<file path="config.mk">
export PLATFORM = asap7
export DESIGN_NAME = lsu
export DESIGN_NICKNAME = d
export VERILOG_FILES = /design/src/rtl/lsu.sv
export SDC_FILE = /design/constraint.sdc
export NUM_CORES = 1
export LEC_CHECK = 0
export CORE_ASPECT_RATIO = 0.9
export CORE_MARGIN = 2.5
export CORE_UTILIZATION = 65
export CORNER = TC
export DETAILED_ROUTE_END_ITERATION = 6
export DONT_BUFFER_PORTS = 1
export GPL_ROUTABILITY_DRIVEN = 1
export PLACE_DENSITY = 0.88
export SYNTH_ARGS = -nofsm -noshare
export SYNTH_HDL_FRONTEND = slang
export SYNTH_SLANG_ARGS = --single-unit
</file>
<file path="constraint.sdc">
# times in ps, capacitances in fF
create_clock -name clk -period 730 [get_ports clk]
set_input_delay 36.5 -clock clk [delete_from_list [all_inputs] [get_ports clk]]
set_output_delay 36.5 -clock clk [all_outputs]
set_load 2 [all_outputs]
</file>
<file path="src/rtl/lsu.sv">
// Load/store unit: one valid/ready bus transaction per start pulse, with
// byte-lane steering, load extension and misaligned/illegal/timeout reporting.
module lsu #(
    parameter int unsigned TIMEOUT = 256
) (
    input  logic        clk,
    input  logic        rst,
    input  logic        start,
    input  logic        is_load,
    input  logic        is_store,
    input  logic [2:0]  funct3,
    input  logic [31:0] address,
    input  logic [31:0] rs2_val,
    output logic        busy,
    output logic        done,
    output logic [1:0]  fault,
    output logic [31:0] load_data,
    output logic        mem_valid,
    input  logic        mem_ready,
    output logic [31:0] mem_addr,
    output logic        mem_we,
    output logic [3:0]  mem_wstrb,
    output logic [31:0] mem_wdata,
    input  logic [31:0] mem_rdata
);

    localparam int unsigned CNT_W = (TIMEOUT < 2) ? 1 : $clog2(TIMEOUT + 1);

    localparam logic [1:0] F_OK      = 2'b00;
    localparam logic [1:0] F_MISALIGN = 2'b01;
    localparam logic [1:0] F_TIMEOUT = 2'b10;
    localparam logic [1:0] F_ILLEGAL = 2'b11;

    typedef enum logic [1:0] {IDLE, REQ, DONE} state_t;

    state_t            state_q, state_d;
    logic [CNT_W-1:0]  cnt_q, cnt_d;
    logic              is_load_q, is_load_d;
    logic [2:0]        funct3_q, funct3_d;
    logic [1:0]        off_q, off_d;
    logic              busy_q, busy_d;
    logic              done_q, done_d;
    logic [1:0]        fault_q, fault_d;
    logic [31:0]       load_data_q, load_data_d;
    logic              mem_valid_q, mem_valid_d;
    logic [31:0]       mem_addr_q, mem_addr_d;
    logic              mem_we_q, mem_we_d;
    logic [3:0]        mem_wstrb_q, mem_wstrb_d;
    logic [31:0]       mem_wdata_q, mem_wdata_d;

    logic illegal_c;
    logic misaligned_c;

    // Select the addressed lane and extend it according to the load width.
    function automatic logic [31:0] extract(input logic [31:0] rdata,
                                            input logic [1:0]  off,
                                            input logic [2:0]  f3);
        logic [31:0] lane;
        lane = rdata >> {off, 3'b000};
        case (f3)
            3'b000:  extract = {{24{lane[7]}}, lane[7:0]};
            3'b001:  extract = {{16{lane[15]}}, lane[15:0]};
            3'b100:  extract = {24'h0, lane[7:0]};
            3'b101:  extract = {16'h0, lane[15:0]};
            default: extract = lane;
        endcase
    endfunction

    always_comb begin
        illegal_c = 1'b0;
        if (is_load && is_store) begin
            illegal_c = 1'b1;
        end else if (is_load) begin
            illegal_c = !(funct3 inside {3'b000, 3'b001, 3'b010, 3'b100, 3'b101});
        end else if (is_store) begin
            illegal_c = !(funct3 inside {3'b000, 3'b001, 3'b010});
        end
        misaligned_c = ((funct3[1:0] == 2'b01) && address[0]) ||
                       ((funct3 == 3'b010) && (address[1:0] != 2'b00));
    end

    always_comb begin
        state_d     = state_q;
        cnt_d       = cnt_q;
        is_load_d   = is_load_q;
        funct3_d    = funct3_q;
        off_d       = off_q;
        busy_d      = busy_q;
        done_d      = 1'b0;
        fault_d     = fault_q;
        load_data_d = load_data_q;
        mem_valid_d = mem_valid_q;
        mem_addr_d  = mem_addr_q;
        mem_we_d    = mem_we_q;
        mem_wstrb_d = mem_wstrb_q;
        mem_wdata_d = mem_wdata_q;

        case (state_q)
            IDLE: begin
                if (start) begin
                    is_load_d = is_load;
                    funct3_d  = funct3;
                    off_d     = address[1:0];
                    if (illegal_c) begin
                        state_d = DONE;
                        done_d  = 1'b1;
                        fault_d = F_ILLEGAL;
                    end else if ((is_load || is_store) && misaligned_c) begin
                        state_d = DONE;
                        done_d  = 1'b1;
                        fault_d = F_MISALIGN;
                    end else if (!is_load && !is_store) begin
                        state_d = DONE;
                        done_d  = 1'b1;
                        fault_d = F_OK;
                    end else begin
                        state_d     = REQ;
                        busy_d      = 1'b1;
                        cnt_d       = '0;
                        mem_valid_d = 1'b1;
                        mem_addr_d  = {address[31:2], 2'b00};
                        mem_we_d    = is_store;
                        mem_wstrb_d = 4'b0000;
                        mem_wdata_d = 32'h0;
                        // Store lanes: replicate data, strobe the addressed bytes.
                        if (is_store) begin
                            case (funct3[1:0])
                                2'b00: begin
                                    mem_wdata_d = {4{rs2_val[7:0]}};
                                    mem_wstrb_d = 4'b0001 << address[1:0];
                                end
                                2'b01: begin
                                    mem_wdata_d = {2{rs2_val[15:0]}};
                                    mem_wstrb_d = 4'b0011 << {address[1], 1'b0};
                                end
                                default: begin
                                    mem_wdata_d = rs2_val;
                                    mem_wstrb_d = 4'b1111;
                                end
                            endcase
                        end
                    end
                end
            end
            REQ: begin
                if (mem_ready) begin
                    if (is_load_q) begin
                        load_data_d = extract(mem_rdata, off_q, funct3_q);
                    end
                    state_d = DONE;
                    fault_d = F_OK;
                end else if ((TIMEOUT != 0) &&
                             (CNT_W'(cnt_q + CNT_W'(1)) == CNT_W'(TIMEOUT))) begin
                    state_d = DONE;
                    fault_d = F_TIMEOUT;
                end else begin
                    cnt_d = CNT_W'(cnt_q + CNT_W'(1));
                end
                if (state_d == DONE) begin
                    done_d      = 1'b1;
                    busy_d      = 1'b0;
                    mem_valid_d = 1'b0;
                    mem_addr_d  = 32'h0;
                    mem_we_d    = 1'b0;
                    mem_wstrb_d = 4'b0000;
                    mem_wdata_d = 32'h0;
                end
            end
            DONE: begin
                state_d = IDLE;
            end
            default: begin
                state_d = IDLE;
            end
        endcase
    end

    always_ff @(posedge clk or posedge rst) begin
        if (rst) begin
            state_q     <= IDLE;
            cnt_q       <= '0;
            is_load_q   <= 1'b0;
            funct3_q    <= 3'b000;
            off_q       <= 2'b00;
            busy_q      <= 1'b0;
            done_q      <= 1'b0;
            fault_q     <= F_OK;
            load_data_q <= 32'h0;
            mem_valid_q <= 1'b0;
            mem_addr_q  <= 32'h0;
            mem_we_q    <= 1'b0;
            mem_wstrb_q <= 4'b0000;
            mem_wdata_q <= 32'h0;
        end else begin
            state_q     <= state_d;
            cnt_q       <= cnt_d;
            is_load_q   <= is_load_d;
            funct3_q    <= funct3_d;
            off_q       <= off_d;
            busy_q      <= busy_d;
            done_q      <= done_d;
            fault_q     <= fault_d;
            load_data_q <= load_data_d;
            mem_valid_q <= mem_valid_d;
            mem_addr_q  <= mem_addr_d;
            mem_we_q    <= mem_we_d;
            mem_wstrb_q <= mem_wstrb_d;
            mem_wdata_q <= mem_wdata_d;
        end
    end

    assign busy      = busy_q;
    assign done      = done_q;
    assign fault     = fault_q;
    assign load_data = load_data_q;
    assign mem_valid = mem_valid_q;
    assign mem_addr  = mem_addr_q;
    assign mem_we    = mem_we_q;
    assign mem_wstrb = mem_wstrb_q;
    assign mem_wdata = mem_wdata_q;

endmodule

</file>
* Yosys cells after proc, flatten, opt, wreduce, memory -nomap -nowiden
Index checks and enable logic that the tools add are counted.
** Word-level totals
- Output and inout bits :: 106
- Bits in registers :: 122
** Operators by class
- Equality and inequality tests :: 20
- Reductions and logical operators :: 24
- Muxes and demuxes :: 64
- Shift-type cells :: 3
- Add/subtract/negate cells :: 1
** Operators by type and width (count)
- 32-bit two-way mux :: 10
- 32-bit case mux with 2 select lines :: 3
- 32-bit case mux with 4 select lines :: 1
- 9-bit two-way mux :: 6
- 32-bit by 5-bit right shift with 32-bit output :: 1
- 2-bit two-way mux :: 13
- 4-bit two-way mux :: 6
- 9-bit case mux with 2 select lines :: 1
- 1-bit two-way mux :: 17
- 4-bit case mux with 2 select lines :: 2
- 2-bit inequality test (second input constant) :: 7
- 3-bit == test (second input constant) :: 4
- 9-bit by 1-bit adder with 9-bit output (second input constant) :: 1
- 9-bit == test (second input constant) :: 1
- 2-bit case mux with 2 select lines :: 2
- 7-bit AND reduction :: 1
- 3-bit by 1-bit == test with 1-bit output (second input constant) :: 2
- 3-bit zero test :: 2
- 1-bit case mux with 2 select lines :: 3
- 6-bit AND reduction :: 1
- 1-bit logical AND :: 5
- 5-bit nonzero test :: 1
- 2-bit by 1-bit == test with 1-bit output (second input constant) :: 2
- 1-bit zero test :: 4
- other kinds (13) :: 16

* Depth between registers and ports, before layout
Gate-level depths: netlist of run 1.
- Depth after elaboration :: 9
- Gate-level depth with buffers :: 8
- Depth with buffers taken out :: 5

* Worst setup path after synthesis of run 1
Ideal clock, no wire load.
- Path kind :: register to register
- From :: register cnt_q[3]
- To :: register cnt_q[7]
- Period minus slack after synthesis :: 319.6 ps
- Data arrival time :: 291.2 ps
- Path buffers :: 2
- Setup time :: 28.3 ps
- Slack :: 410.4 ps
- Cell stages (with the launch flop) :: 8
- Path through :: DFFASRHQNx1 > OR4x1 > OR5x1 > BUFx6f > AND2x2 > AO32x1 > BUFx6f > OAI21x1
** On the way
- Longest elaborated chain between the ends :: 4
- Elaborated cells on any way between the ends :: 7
- Classes of those cells :: add/sub (1); eq/ne (2); mux (3); reduce/logical (1)
** RTL lines
- start: declaration :: RTL line 37 : logic [CNT_W-1:0] cnt_q, cnt_d;
- start signal: assignment :: RTL line 196 : cnt_q <= cnt_d;
- 9-bit by 1-bit adder with 9-bit output (*) :: RTL line 153, 157
- 9-bit == test or 9-bit two-way mux (tied branches) :: RTL line 153, 152
- 2-bit inequality test (no source line) or 9-bit two-way mux (tied branches)
- 7-bit AND reduction (no source line) or 9-bit case mux with 2 select lines (tied branches)
Every way passes the cells marked *; elsewhere a longest branch is shown, timed or not. The select of a mux whose other input is x is not followed.
A chain may end at the register's enable or synchronous reset.

* Final worst setup path of run 1
- From :: register off_q[0]
- To :: register load_data_q[31] (netlist: load_data[31])
** On the way
- Longest elaborated chain between the ends :: 2
** RTL lines
- start: declaration :: RTL line 40 : logic [1:0] off_q, off_d;
- start signal: assignment :: RTL line 184 : off_q <= 2'b00;
- start signal: assignment :: RTL line 199 : off_q <= off_d;
- 32-bit by 5-bit right shift with 32-bit output :: RTL line 59 : lane = rdata >> {off, 3'b000};
- 32-bit case mux with 4 select lines :: RTL line 60 : case (f3)
- end signal: assignment :: RTL line 203 : load_data_q <= load_data_d;
- end: declaration :: RTL line 44 : logic [31:0] load_data_q, load_data_d;
Every way passes these cells.

==> results of run 1 <==
power breakdown:
group | total (W) | internal (W) | switching, W | leakage (nW)
registers | 0.000322 | 0.000266 | 0.0000554 | 19.7
logic | 0.000320 | 0.000131 | 0.000189 | 54.7
clock network | 0.000212 | 0.000121 | 0.0000911 | 7.22
total | 0.000854 | 0.000518 | 0.000335 | 81.6
kinds of logic (layout without fill, tap and decap cells):
group / count (synthesis) / in the layout
flip-flops: 120 / 120
AND/OR/NAND/NOR: 161 / 161
other: 2 / 122
AO/OA/AOI/OAI: 218 / 218
buffers and inverters: 195 / 400
synthesized netlist by cell type (all sizes together):
library cell  number  area, um2
NOR2              13       1.14
AO221              6      0.875
OR5                2      0.233
AOI211             1      0.175
NAND2             48       4.20
BUF               52       4.37
OA22               1      0.146
AO211              1      0.233
AND2              49       4.34
AND5               1      0.117
OA21              12       1.22
NOR3               1      0.160
OR3               14       1.22
AND4               4      0.408
AOI22             24       3.50
AND3               9      0.787
TIELO              1     0.0437
AOI221             1      0.204
OA222              1      0.175
AO21              58       5.07
AO32              60       7.00
AO22               8       1.05
TIEHI              1     0.0437
DFFASRHQN        120       45.5
AOI21              4      0.467
AO31               1      0.233
OR2               12       1.05
OA31               1      0.219
OR4                4      0.408
OAI21              8      0.933
NAND3              4      0.904
INV              143       6.28
OAI22              9       1.31
OA211             22       2.57
placed cells by master, fill, tap and decap left out, types with 8 or more instances in the layout:
cell,instances
AO32x1,60
AND2x2,48
OA21x2,12
BUFx2,223
AO21x1,58
OAI21x1,8
DFFASRHQNx1,120
OR2x2,12
OA211x2,22
BUFx10,19
AND3x1,9
OAI22x1,9
OR3x1,14
AO22x1,8
TIEHIx1,120
AOI22x1,24
NAND2x1,48
INVx1,141
NOR2x1,13
metrics by stage:
step,cell area (um2),std cells,worst slack [ps],hold WS (ps)
after floorplan,102,816,372,46.6
after global placement,100,850,327,46.9
after detailed placement,100,850,314,47.1
after CTS,118,1059,289,-9.37
after global routing,122,1105,260,0.114
final,122,1105,278,3.32
path summary, 6_finish.rpt:
kind	slack (ps)	to	cells past startpoint	from
worst max register to register	278	load_data[31]	6	off_q[0]
min in group asynchronous	11	mem_addr[22]	4	rst
worst min register to register	56	fault[0]	1	fault[0]
max in group asynchronous	580	load_data[10]	5	rst
worst min-delay path	3	load_data[14]	4	mem_rdata[30]
worst max-delay path	278	load_data[31]	6	off_q[0]
worst register-to-register path: stages, from the launching register on:
cell and delay [ps]:
DFFASRHQNx1 134, INVx1 115, AO21x1 52, AOI221x1 20, OA31x2 72, AOI22x1 25, BUFx2 27
sequential cells by signal, indices dropped and copies added (netlist names):
register / flops
off_q: 2
done: 1
load_data: 32
mem_we: 1
mem_wdata: 32
is_load_q: 1
funct3_q: 3
fault: 2
mem_addr: 30
mem_wstrb: 4
mem_valid: 1
state_q: 2
cnt_q: 9
area by class of cell:
| type | count | area share (%) |
|---|---|---|
| clock buffers | 20 | 3.27 |
| clock inverters | 12 | 1.05 |
| inverters | 143 | 5.19 |
| multi-input cells | 379 | 33.2 |
| flip-flops and latches | 120 | 37.4 |
| well taps | 84 | 2.01 |
| tie cells | 122 | 4.39 |
| repair buffers | 225 | 13.5 |
repair_timing:
action	in CTS	in global routing
hold buffers	177	46
hold endpoints to repair	165	46
setup buffers	0	0
resized for setup	0	0
endpoints found under the setup margin	0	0
routing by layer:
metal  vias up  wire (um)
M1        2878          -
M2        4419        786
M3        1225       1490
M4         215        633
M5           4        256
M6           0          0
M7           -          0
==> results by group, run 1 <==
Detailed routing
  – DRC viols: 0
  – Vias: between 8000 and 9000
  – Pre-antenna DRT Iters: 4
  – Final antenna-violating net count: 0
  – Final WL: roughly 3200 um
  – Vias per cell: about 7.9
  – Number of DRC markers in iteration 0: between 300 and 400
  – WL/cell: 2.87 um

Critical path
  – CP Class: register to register
  – Worst-path maximum fanout: 30
  – Req. time, crit path: ~800 ps
  – Slowest cell on the critical path: DFFASRHQNx1
  – Critical Path AT: between 500 and 600 ps
  – Critical Path, Cell by Cell: INVx1 > AO21x1 > AOI221x1 > OA31x2 > AOI22x1 > BUFx2
  – Max incr delay on CP: between 100 and 150 ps
  – Crit path capture type: register
  – Critical path's top delay family: compound AO/OA/AOI/OAI gates
  – Crit start category: register
  – Worst path buffer plus inverter count: 2

Yosys
  – Sequential area share after synthesis: 47.1%
  – Gate Count Post-Synth: ~700
  – FF+latch count, synth: 120
  – Synth warn: 1
  – Adder-Cell Fraction of Synth Area: 0%
  – Post-synthesis instance area: between 90 and 100 um2
  – Largest family of logic cells by synthesized area: compound AO/OA/AOI/OAI gates
  – Syn Area/Cell: roughly 0.14 um2
  – Post-synthesis xor/xnor area fraction: 0%
  – Post-synthesis simple-gate area fraction: between 10% and 20%
  – Yosys cell types: 39
  – Compound-Gate Fraction of Synth Area: 26.3%

Die
  – Number of I/O pins: 211
  – Die ar.: ~300 um2
  – Die W: approximately 18 um
  – Placement Rows: 42
  – Placeable Area: 145 um2
  – Starting Density: 66.6%
  – Die H: approximately 17 um

Timing
  – Achievable frequency: roughly 2200 MHz
  – Max-slew violations: 0
  – Final hold violations: 0
  – Setup Skew: 5.22 ps
  – Worst rel slew slack: 18.1%
  – Crit share post-route: ~62%
  – Final TNS setup: 0 ps
  – Min Tclk post-route: about 450 ps
  – # setup viols final: 0
  – RSZ-0062 raised after global routing: false
  – Worst slew pin tran: around 260 ps

Flow run
  – Max_cap viols: 0

CTS
  – Total CTS buffers: 17
  – CTS tree: built
  – CTS Sinks: 120
  – Skew-Pair Late Insertion Delay: 84 ps
  – Maximum clock insertion buffer count: 2
  – Htree depth: 4
  – CTS root buffer: BUFx4
  – Worst-path clk slew: between 15 and 20 ps

Final layout
  – N_diodes: 0
  – FILL cells: approximately 470
  – Final core occ: a little over four fifths
  – # nets final: 1113
  – Area of the multi-input gates: 40.4 um2
  – Area Overhead vs Synth: 25.9%
  – Share of cells above drive strength 1: between 30% and 40%
  – Register area: about 45 um2

Global route
  – GR Layer Usage M3: ~23%
  – Global-route wire length before repair: approximately 4300 um
  – M2 Use GR: 21.9%
  – Vias in the first global route: 7445
  – M4 GRT Util: 6.85%
  – Gr busiest metal: M3
  – Largest net degree at the start of global routing: 57
  – Gr usage total: between 10% and 20%
  – GRT Residual Overflow: 0

Placed design
  – RD Place Congestion: 0.578
  – I/O Buffers: 0
  – DPL Wire Length: about 1900 um

Status
  – Status: completed

Power and ir drop
  – Leak: approximately 82 nW
  – VDD IR max: around 2800 uV
  – Pwr Density: 7020 nW/um2
  – Total power: 0.000854 W

Min path
  – Worst hold path type: primary input to register
Note: power is estimated with default switching activity, not from simulation.
==> run 2: changes to the inputs <==
CORE_UTILIZATION = 57   (was 65)
PLACE_DENSITY = 0.82   (was 0.88)
clock period = 410 ps   (was 730 ps; I/O delays follow)
==> run 2 against run 1 <==
  * Hold slack improved by 0.51 ps
  * Non-clock buffer count grew 120
  * Sequential share of layout area fell by 2.6 points
  * Sequential power rose by 74%
  * Largest cell class unchanged
==> results by group, run 2 (synthesis results as in run 1) <==
Final layout
  – Register area: 45.5 um2
  – Area Overhead vs Synth: 35.2%
  – N_diodes: 0
  – Final core occ: 80.5%
  – Share of cells above drive strength 1: 42.1%
  – Commonest non-fill, non-tap cell in the layout: BUFx2
  – Final Instance Area: 131 um2
  – FILL cells: 596
  – # nets final: between 1000 and 1500
  – Area of the multi-input gates: about 40 um2
  – Commonest non-fill, non-tap cells in the layout: BUFx2, INVx1, DFFASRHQNx1, TIEHIx1, AO32x1

Placed design
  – DPL Wire Length: slightly below 2000 um
  – RD Place Congestion: between 0.5 and 0.6
  – Pre-CTS setup slack: 58.0 ps
  – I/O Buffers: 0
  – Placed cell area: about 100 um2

Timing
  – Fin worst setup slack: around 45 ps
  – Crit share post-route: 89.0%
  – Min Tclk post-route: 365 ps
  – Final hold violations: 0
  – RSZ-0062 raised after global routing: false
  – Final TNS setup: 0 ps
  – # setup viols final: 0
  – Worst rel slew slack: 45.4%
  – Max-slew violations: 0
  – Setup Skew: 5.41 ps
  – WHS: ~3.8 ps
  – Achievable frequency: ~2700 MHz
  – Worst slew pin tran: 175 ps

Critical path
  – Critical path's top delay family: simple AND/OR/NAND/NOR gates
  – Crit start category: register
  – Crit path capture type: register
  – Worst path buffer plus inverter count: 2
  – CP Class: register to register
  – Crit path top cell by count: NAND3x2
  – Max incr delay on CP: roughly 76 ps
  – Worst-path maximum fanout: 26
  – Critical Path AT: 440 ps
  – Req. time, crit path: 485 ps
  – Critical Path, Cell by Cell: OR4x1 > OR5x1 > NAND3x2 > NAND3x2 > BUFx6f > AO32x1 > BUFx2
  – Slowest cell on the critical path: DFFASRHQNx1

Detailed routing
  – Vias per cell: between 7 and 8
  – Vias: 9214
  – WL/cell: about 2.7 um
  – Final antenna-violating net count: 0
  – Number of DRC markers in iteration 0: 281
  – DRC viols: 0
  – Routed wl M3: between 1500 and 2000 um
  – Pre-antenna DRT Iters: 4
  – M2 wire length: 837 um
  – M4 Wirelength: approximately 650 um
  – Final WL: about 3300 um

Min path
  – Worst hold path type: primary input to register

Global route
  – GRT Residual Overflow: 0
  – Gr usage total: between 10 and 15%
  – Largest net degree at the start of global routing: 64
  – Global-route wire length before repair: 4210 um
  – Vias in the first global route: about 7400

Power and ir drop
  – Pwr Density: roughly 12000 nW/um2
  – Leak: 92.1 nW
  – VDD IR max: 4220 uV

CTS
  – CTS Sinks: 120
  – Htree depth: 4
  – Maximum clock insertion buffer count: 2
  – Total CTS buffers: 17
  – Cts hold-fix bufs: 180
  – CTS tree: built
  – CTS root buffer: BUFx4
  – Post-CTS Setup Bufs: 0
  – Skew-Pair Late Insertion Delay: between 80 and 90 ps
  – Worst-path clk slew: ~14 ps

Status
  – Status: completed

Die
  – Starting Density: 59.5%
  – Die W: 18.7 um
  – Placeable Area: between 150 and 200 um2
  – Die ar.: about 320 um2
  – Placement Rows: 44
  – Die H: ~17 um
  – Number of I/O pins: ~210

Flow run
  – Max_cap viols: 0
## run 2: changes by cell type in the layout (fill, tap and decap cells not counted), sizes merged
cell     previous run  this run
CKINVDC             1         0
INV               154       150
BUF               245       368
## run 2: layer usage
metal	vias to the layer above	GRT usage (%)	share of wire, %
M7	-	0	0
M6	0	0	0
M5	0	4.89	7.5
M4	189	5.86	20
M3	1196	19.2	48
M2	4713	20.9	25
M1	3116	-	-
## run 2: cell type report
cell class,instances,area share (%)
clock buffer,23,3.33
timing repair buffer,345,19.7
sequential,120,34.8
multi-input combinational,379,30.9
tie,122,4.08
inverter,143,4.83
tap,88,1.96
clock inverter,7,0.391
## run 2: path summary, 6_finish.rpt
kind	endpoint	cells after the start	slack (ps)	start
min	mem_wdata[5]	4	4	rs2_val[5]
max	mem_addr[9]	7	45	cnt_q[0]
max reg2reg	mem_addr[9]	7	45	cnt_q[0]
max in group asynchronous	mem_we	5	349	rst
min in group asynchronous	load_data[25]	5	8	rst
min reg2reg	load_data[14]	1	58	load_data[14]
## run 2: through the flow
step | total power (W) | cells
final | 0.00157 | 1227
after global routing | 0.00161 | 1227
after CTS | 0.00150 | 1078
after detailed placement | 0.00105 | 868
after global placement | 0.00104 | 868
after floorplan | 0.000989 | 816
## run 2: tightest hold or removal path, delay by kind of cell
kind / cells / cell delay, ps
AOI/OAI and AO/OA: 1 / 23
buffers and inverters: 3 / 55
## run 2: power breakdown
| group | leakage [nW] | switching, W | internal (W) | total, W |
|---|---|---|---|---|
| registers | 19.7 | 0.0000854 | 0.000474 | 0.000559 |
| clock network | 6.90 | 0.000144 | 0.000221 | 0.000365 |
| logic | 65.5 | 0.000366 | 0.000280 | 0.000645 |
==> run 3: changes to the inputs <==
BUFFER_PORTS_ARGS = -buffer_cell BUFx2_ASAP7_75t_R   (was unset)
CORE_UTILIZATION = 49   (was 57)
DONT_BUFFER_PORTS = unset   (was 1)
PLACE_DENSITY = 0.83   (was 0.82)
==> run 3 against run 2 <==
  * Total power grew 2.8%
  * Clock power is essentially flat
  * Sequential share of layout area shrank 1.7 points
  * Via count shrank 1.6%
  * Design area grew 5.1%
  * Global-route usage shrank 0.54 points
  * Clock-buffer cell count shrank 4
  * Routed wire length shrank 9.6%
  * Largest cell class unchanged
  * Highest routed layer unchanged
==> results by group, run 3 (synthesis results as in run 1) <==
Status
  – Status: completed

Placed design
  – I/O Buffers: ~210
  – DPL Wire Length: between 2000 and 2500 um
  – RD Place Congestion: around 0.56

Timing
  – # setup viols final: 0
  – Min Tclk post-route: 388 ps
  – Final TNS setup: 0 ps
  – Final hold violations: 0
  – Achievable frequency: between 2000 and 3000 MHz
  – Worst rel slew slack: between 20% and 30%
  – RSZ-0062 raised after global routing: false
  – Setup Skew: about 5.2 ps
  – Max-slew violations: 0
  – Worst slew pin tran: about 240 ps
  – Crit share post-route: a little over nine tenths

Final layout
  – Area Overhead vs Synth: 42.1%
  – FILL cells: between 800 and 900
  – Commonest non-fill, non-tap cell in the layout: BUFx2
  – Commonest non-fill, non-tap cells in the layout: BUFx2, INVx1, DFFASRHQNx1, TIEHIx1, AO32x1
  – # nets final: roughly 1300
  – N_diodes: 0
  – Share of cells above drive strength 1: 46.3%
  – Final core occ: 71.8%

Min path
  – Worst hold path type: primary input to register
  – Hold_sp: mem_ready

Critical path
  – Max incr delay on CP: a little under 80 ps
  – Crit path capture type: register
  – Worst path buffer plus inverter count: 2
  – Req. time, crit path: roughly 490 ps
  – Critical Path, Cell by Cell: OR4x1 > OR5x1 > NAND3x2 > NAND3x2 > BUFx6f > AO32x1 > BUFx2
  – Worst r2r src: cnt_q[3]
  – Critical path's top delay family: simple AND/OR/NAND/NOR gates
  – Slowest cell on the critical path: DFFASRHQNx1
  – Critical Path AT: 464 ps
  – Critical path origin: cnt_q[3]
  – Worst-path maximum fanout: 55
  – CP Class: register to register
  – Crit start category: register
  – Crit path top cell by count: NAND3x2

Detailed routing
  – Vias: roughly 9000
  – M4 Wirelength: roughly 420 um
  – DRC viols: 0
  – WL/cell: 2.26 um
  – Number of DRC markers in iteration 0: between 300 and 400
  – Routed wl M3: roughly 1400 um
  – Final WL: roughly 3000 um
  – Pre-antenna DRT Iters: 4
  – Vias per cell: around 6.8
  – M2 wire length: 918 um
  – Final antenna-violating net count: 0

Die
  – Die H: 18.3 um
  – Die ar.: between 300 and 400 um2
  – Number of I/O pins: roughly 210
  – Die W: between 15 and 20 um
  – Placeable Area: around 190 um2
  – Starting Density: about half
  – Placement Rows: 48

Global route
  – GRT Residual Overflow: 0
  – Vias in the first global route: 8235
  – Largest net degree at the start of global routing: between 60 and 70
  – Global-route wire length before repair: 4520 um
  – Gr usage total: under 10%

CTS
  – Worst-path clk slew: roughly 15 ps
  – CTS tree: built
  – Post-CTS Resized: 0
  – Htree depth: 4
  – CTS root buffer: BUFx4
  – Maximum clock insertion buffer count: 2
  – Total CTS buffers: 17
  – Post-CTS Setup Bufs: 0
  – Skew-Pair Late Insertion Delay: about 84 ps
  – CTS Sinks: 120

Power and ir drop
  – Total power: between 0.0015 and 0.002 W
  – Leak: 98.5 nW
  – Pwr Density: ~12000 nW/um2
  – VDD IR max: roughly 5200 uV

Flow run
  – Max_cap viols: 0
==> run 3: changes by cell type in the layout (fill, tap and decap cells not counted), sizes merged <==
cell | previous run | this run
BUF | 368 | 452
INV | 150 | 156
==> run 3: layout make-up <==
cell class,count,area (um2),share of cell area [%]
tie cells,122,5.34,3.89
repair buffers,433,32.0,23.3
flip-flops and latches,120,45.5,33.1
well taps,96,2.80,2.04
inverters,143,6.31,4.60
clock inverters,13,1.17,0.850
clock buffers,19,3.75,2.73
multi-input cells,379,40.4,29.4
==> run 3: per-layer routing <==
layer  track usage [%]  vias up  part of all wire, %
M6                   0        0                    0
M7                   0        -                    0
M4                3.30      160                   14
M3                18.9      859                   48
M5                4.91        0                  7.7
M2                20.7     4754                   31
M1                   -     3294                    -
==> run 3: worst register-to-register path, stage delays in order (launching register included) <==
cell         delay [ps]
DFFASRHQNx1          78
OR4x1                54
OR5x1                78
NAND3x2              38
NAND3x2              14
BUFx6f               32
AO32x1               66
BUFx2                21
==> run 3: path summary, 6_finish.rpt <==
check	slack, ps	cells after the start	endpoint
hold reg to reg	56	1	load_data[18]
max in group asynchronous	247	5	load_data[5]
min in group asynchronous	3	4	mem_addr[3]
setup reg to reg	22	7	mem_addr[4]
setup / recovery	22	7	mem_addr[4]
hold / removal	2	5	cnt_q[7]
==> run 3: where the power goes <==
part,internal [W],leakage (nW),switching [W]
logic,0.000329,71.9,0.000367
registers,0.000474,19.7,0.0000801
clock network,0.000204,6.96,0.000160
==> run 3: repair_timing <==
item | in CTS | in global routing
hold buffers | 206 | 3
hold endpoints to repair | 165 | 5
endpoints found under the setup margin | 0 | 0
==> run 3: per-stage QoR <==
| step | instance area [um2] | hold slack [ps] | cells | worst slack, ps |
|---|---|---|---|---|
| 4_1_cts | 137 | 0.474 | 1322 | 39.5 |
| 3_5_place_dp | 117 | 47.5 | 1084 | 57.1 |
| 6_report | 137 | 1.96 | 1325 | 21.5 |
| 3_3_place_gp | 117 | 47.2 | 1084 | 61.9 |
| 2_1_floorplan | 102 | 30.6 | 816 | 67.6 |
| 5_1_grt | 137 | 0.493 | 1325 | 16.0 |
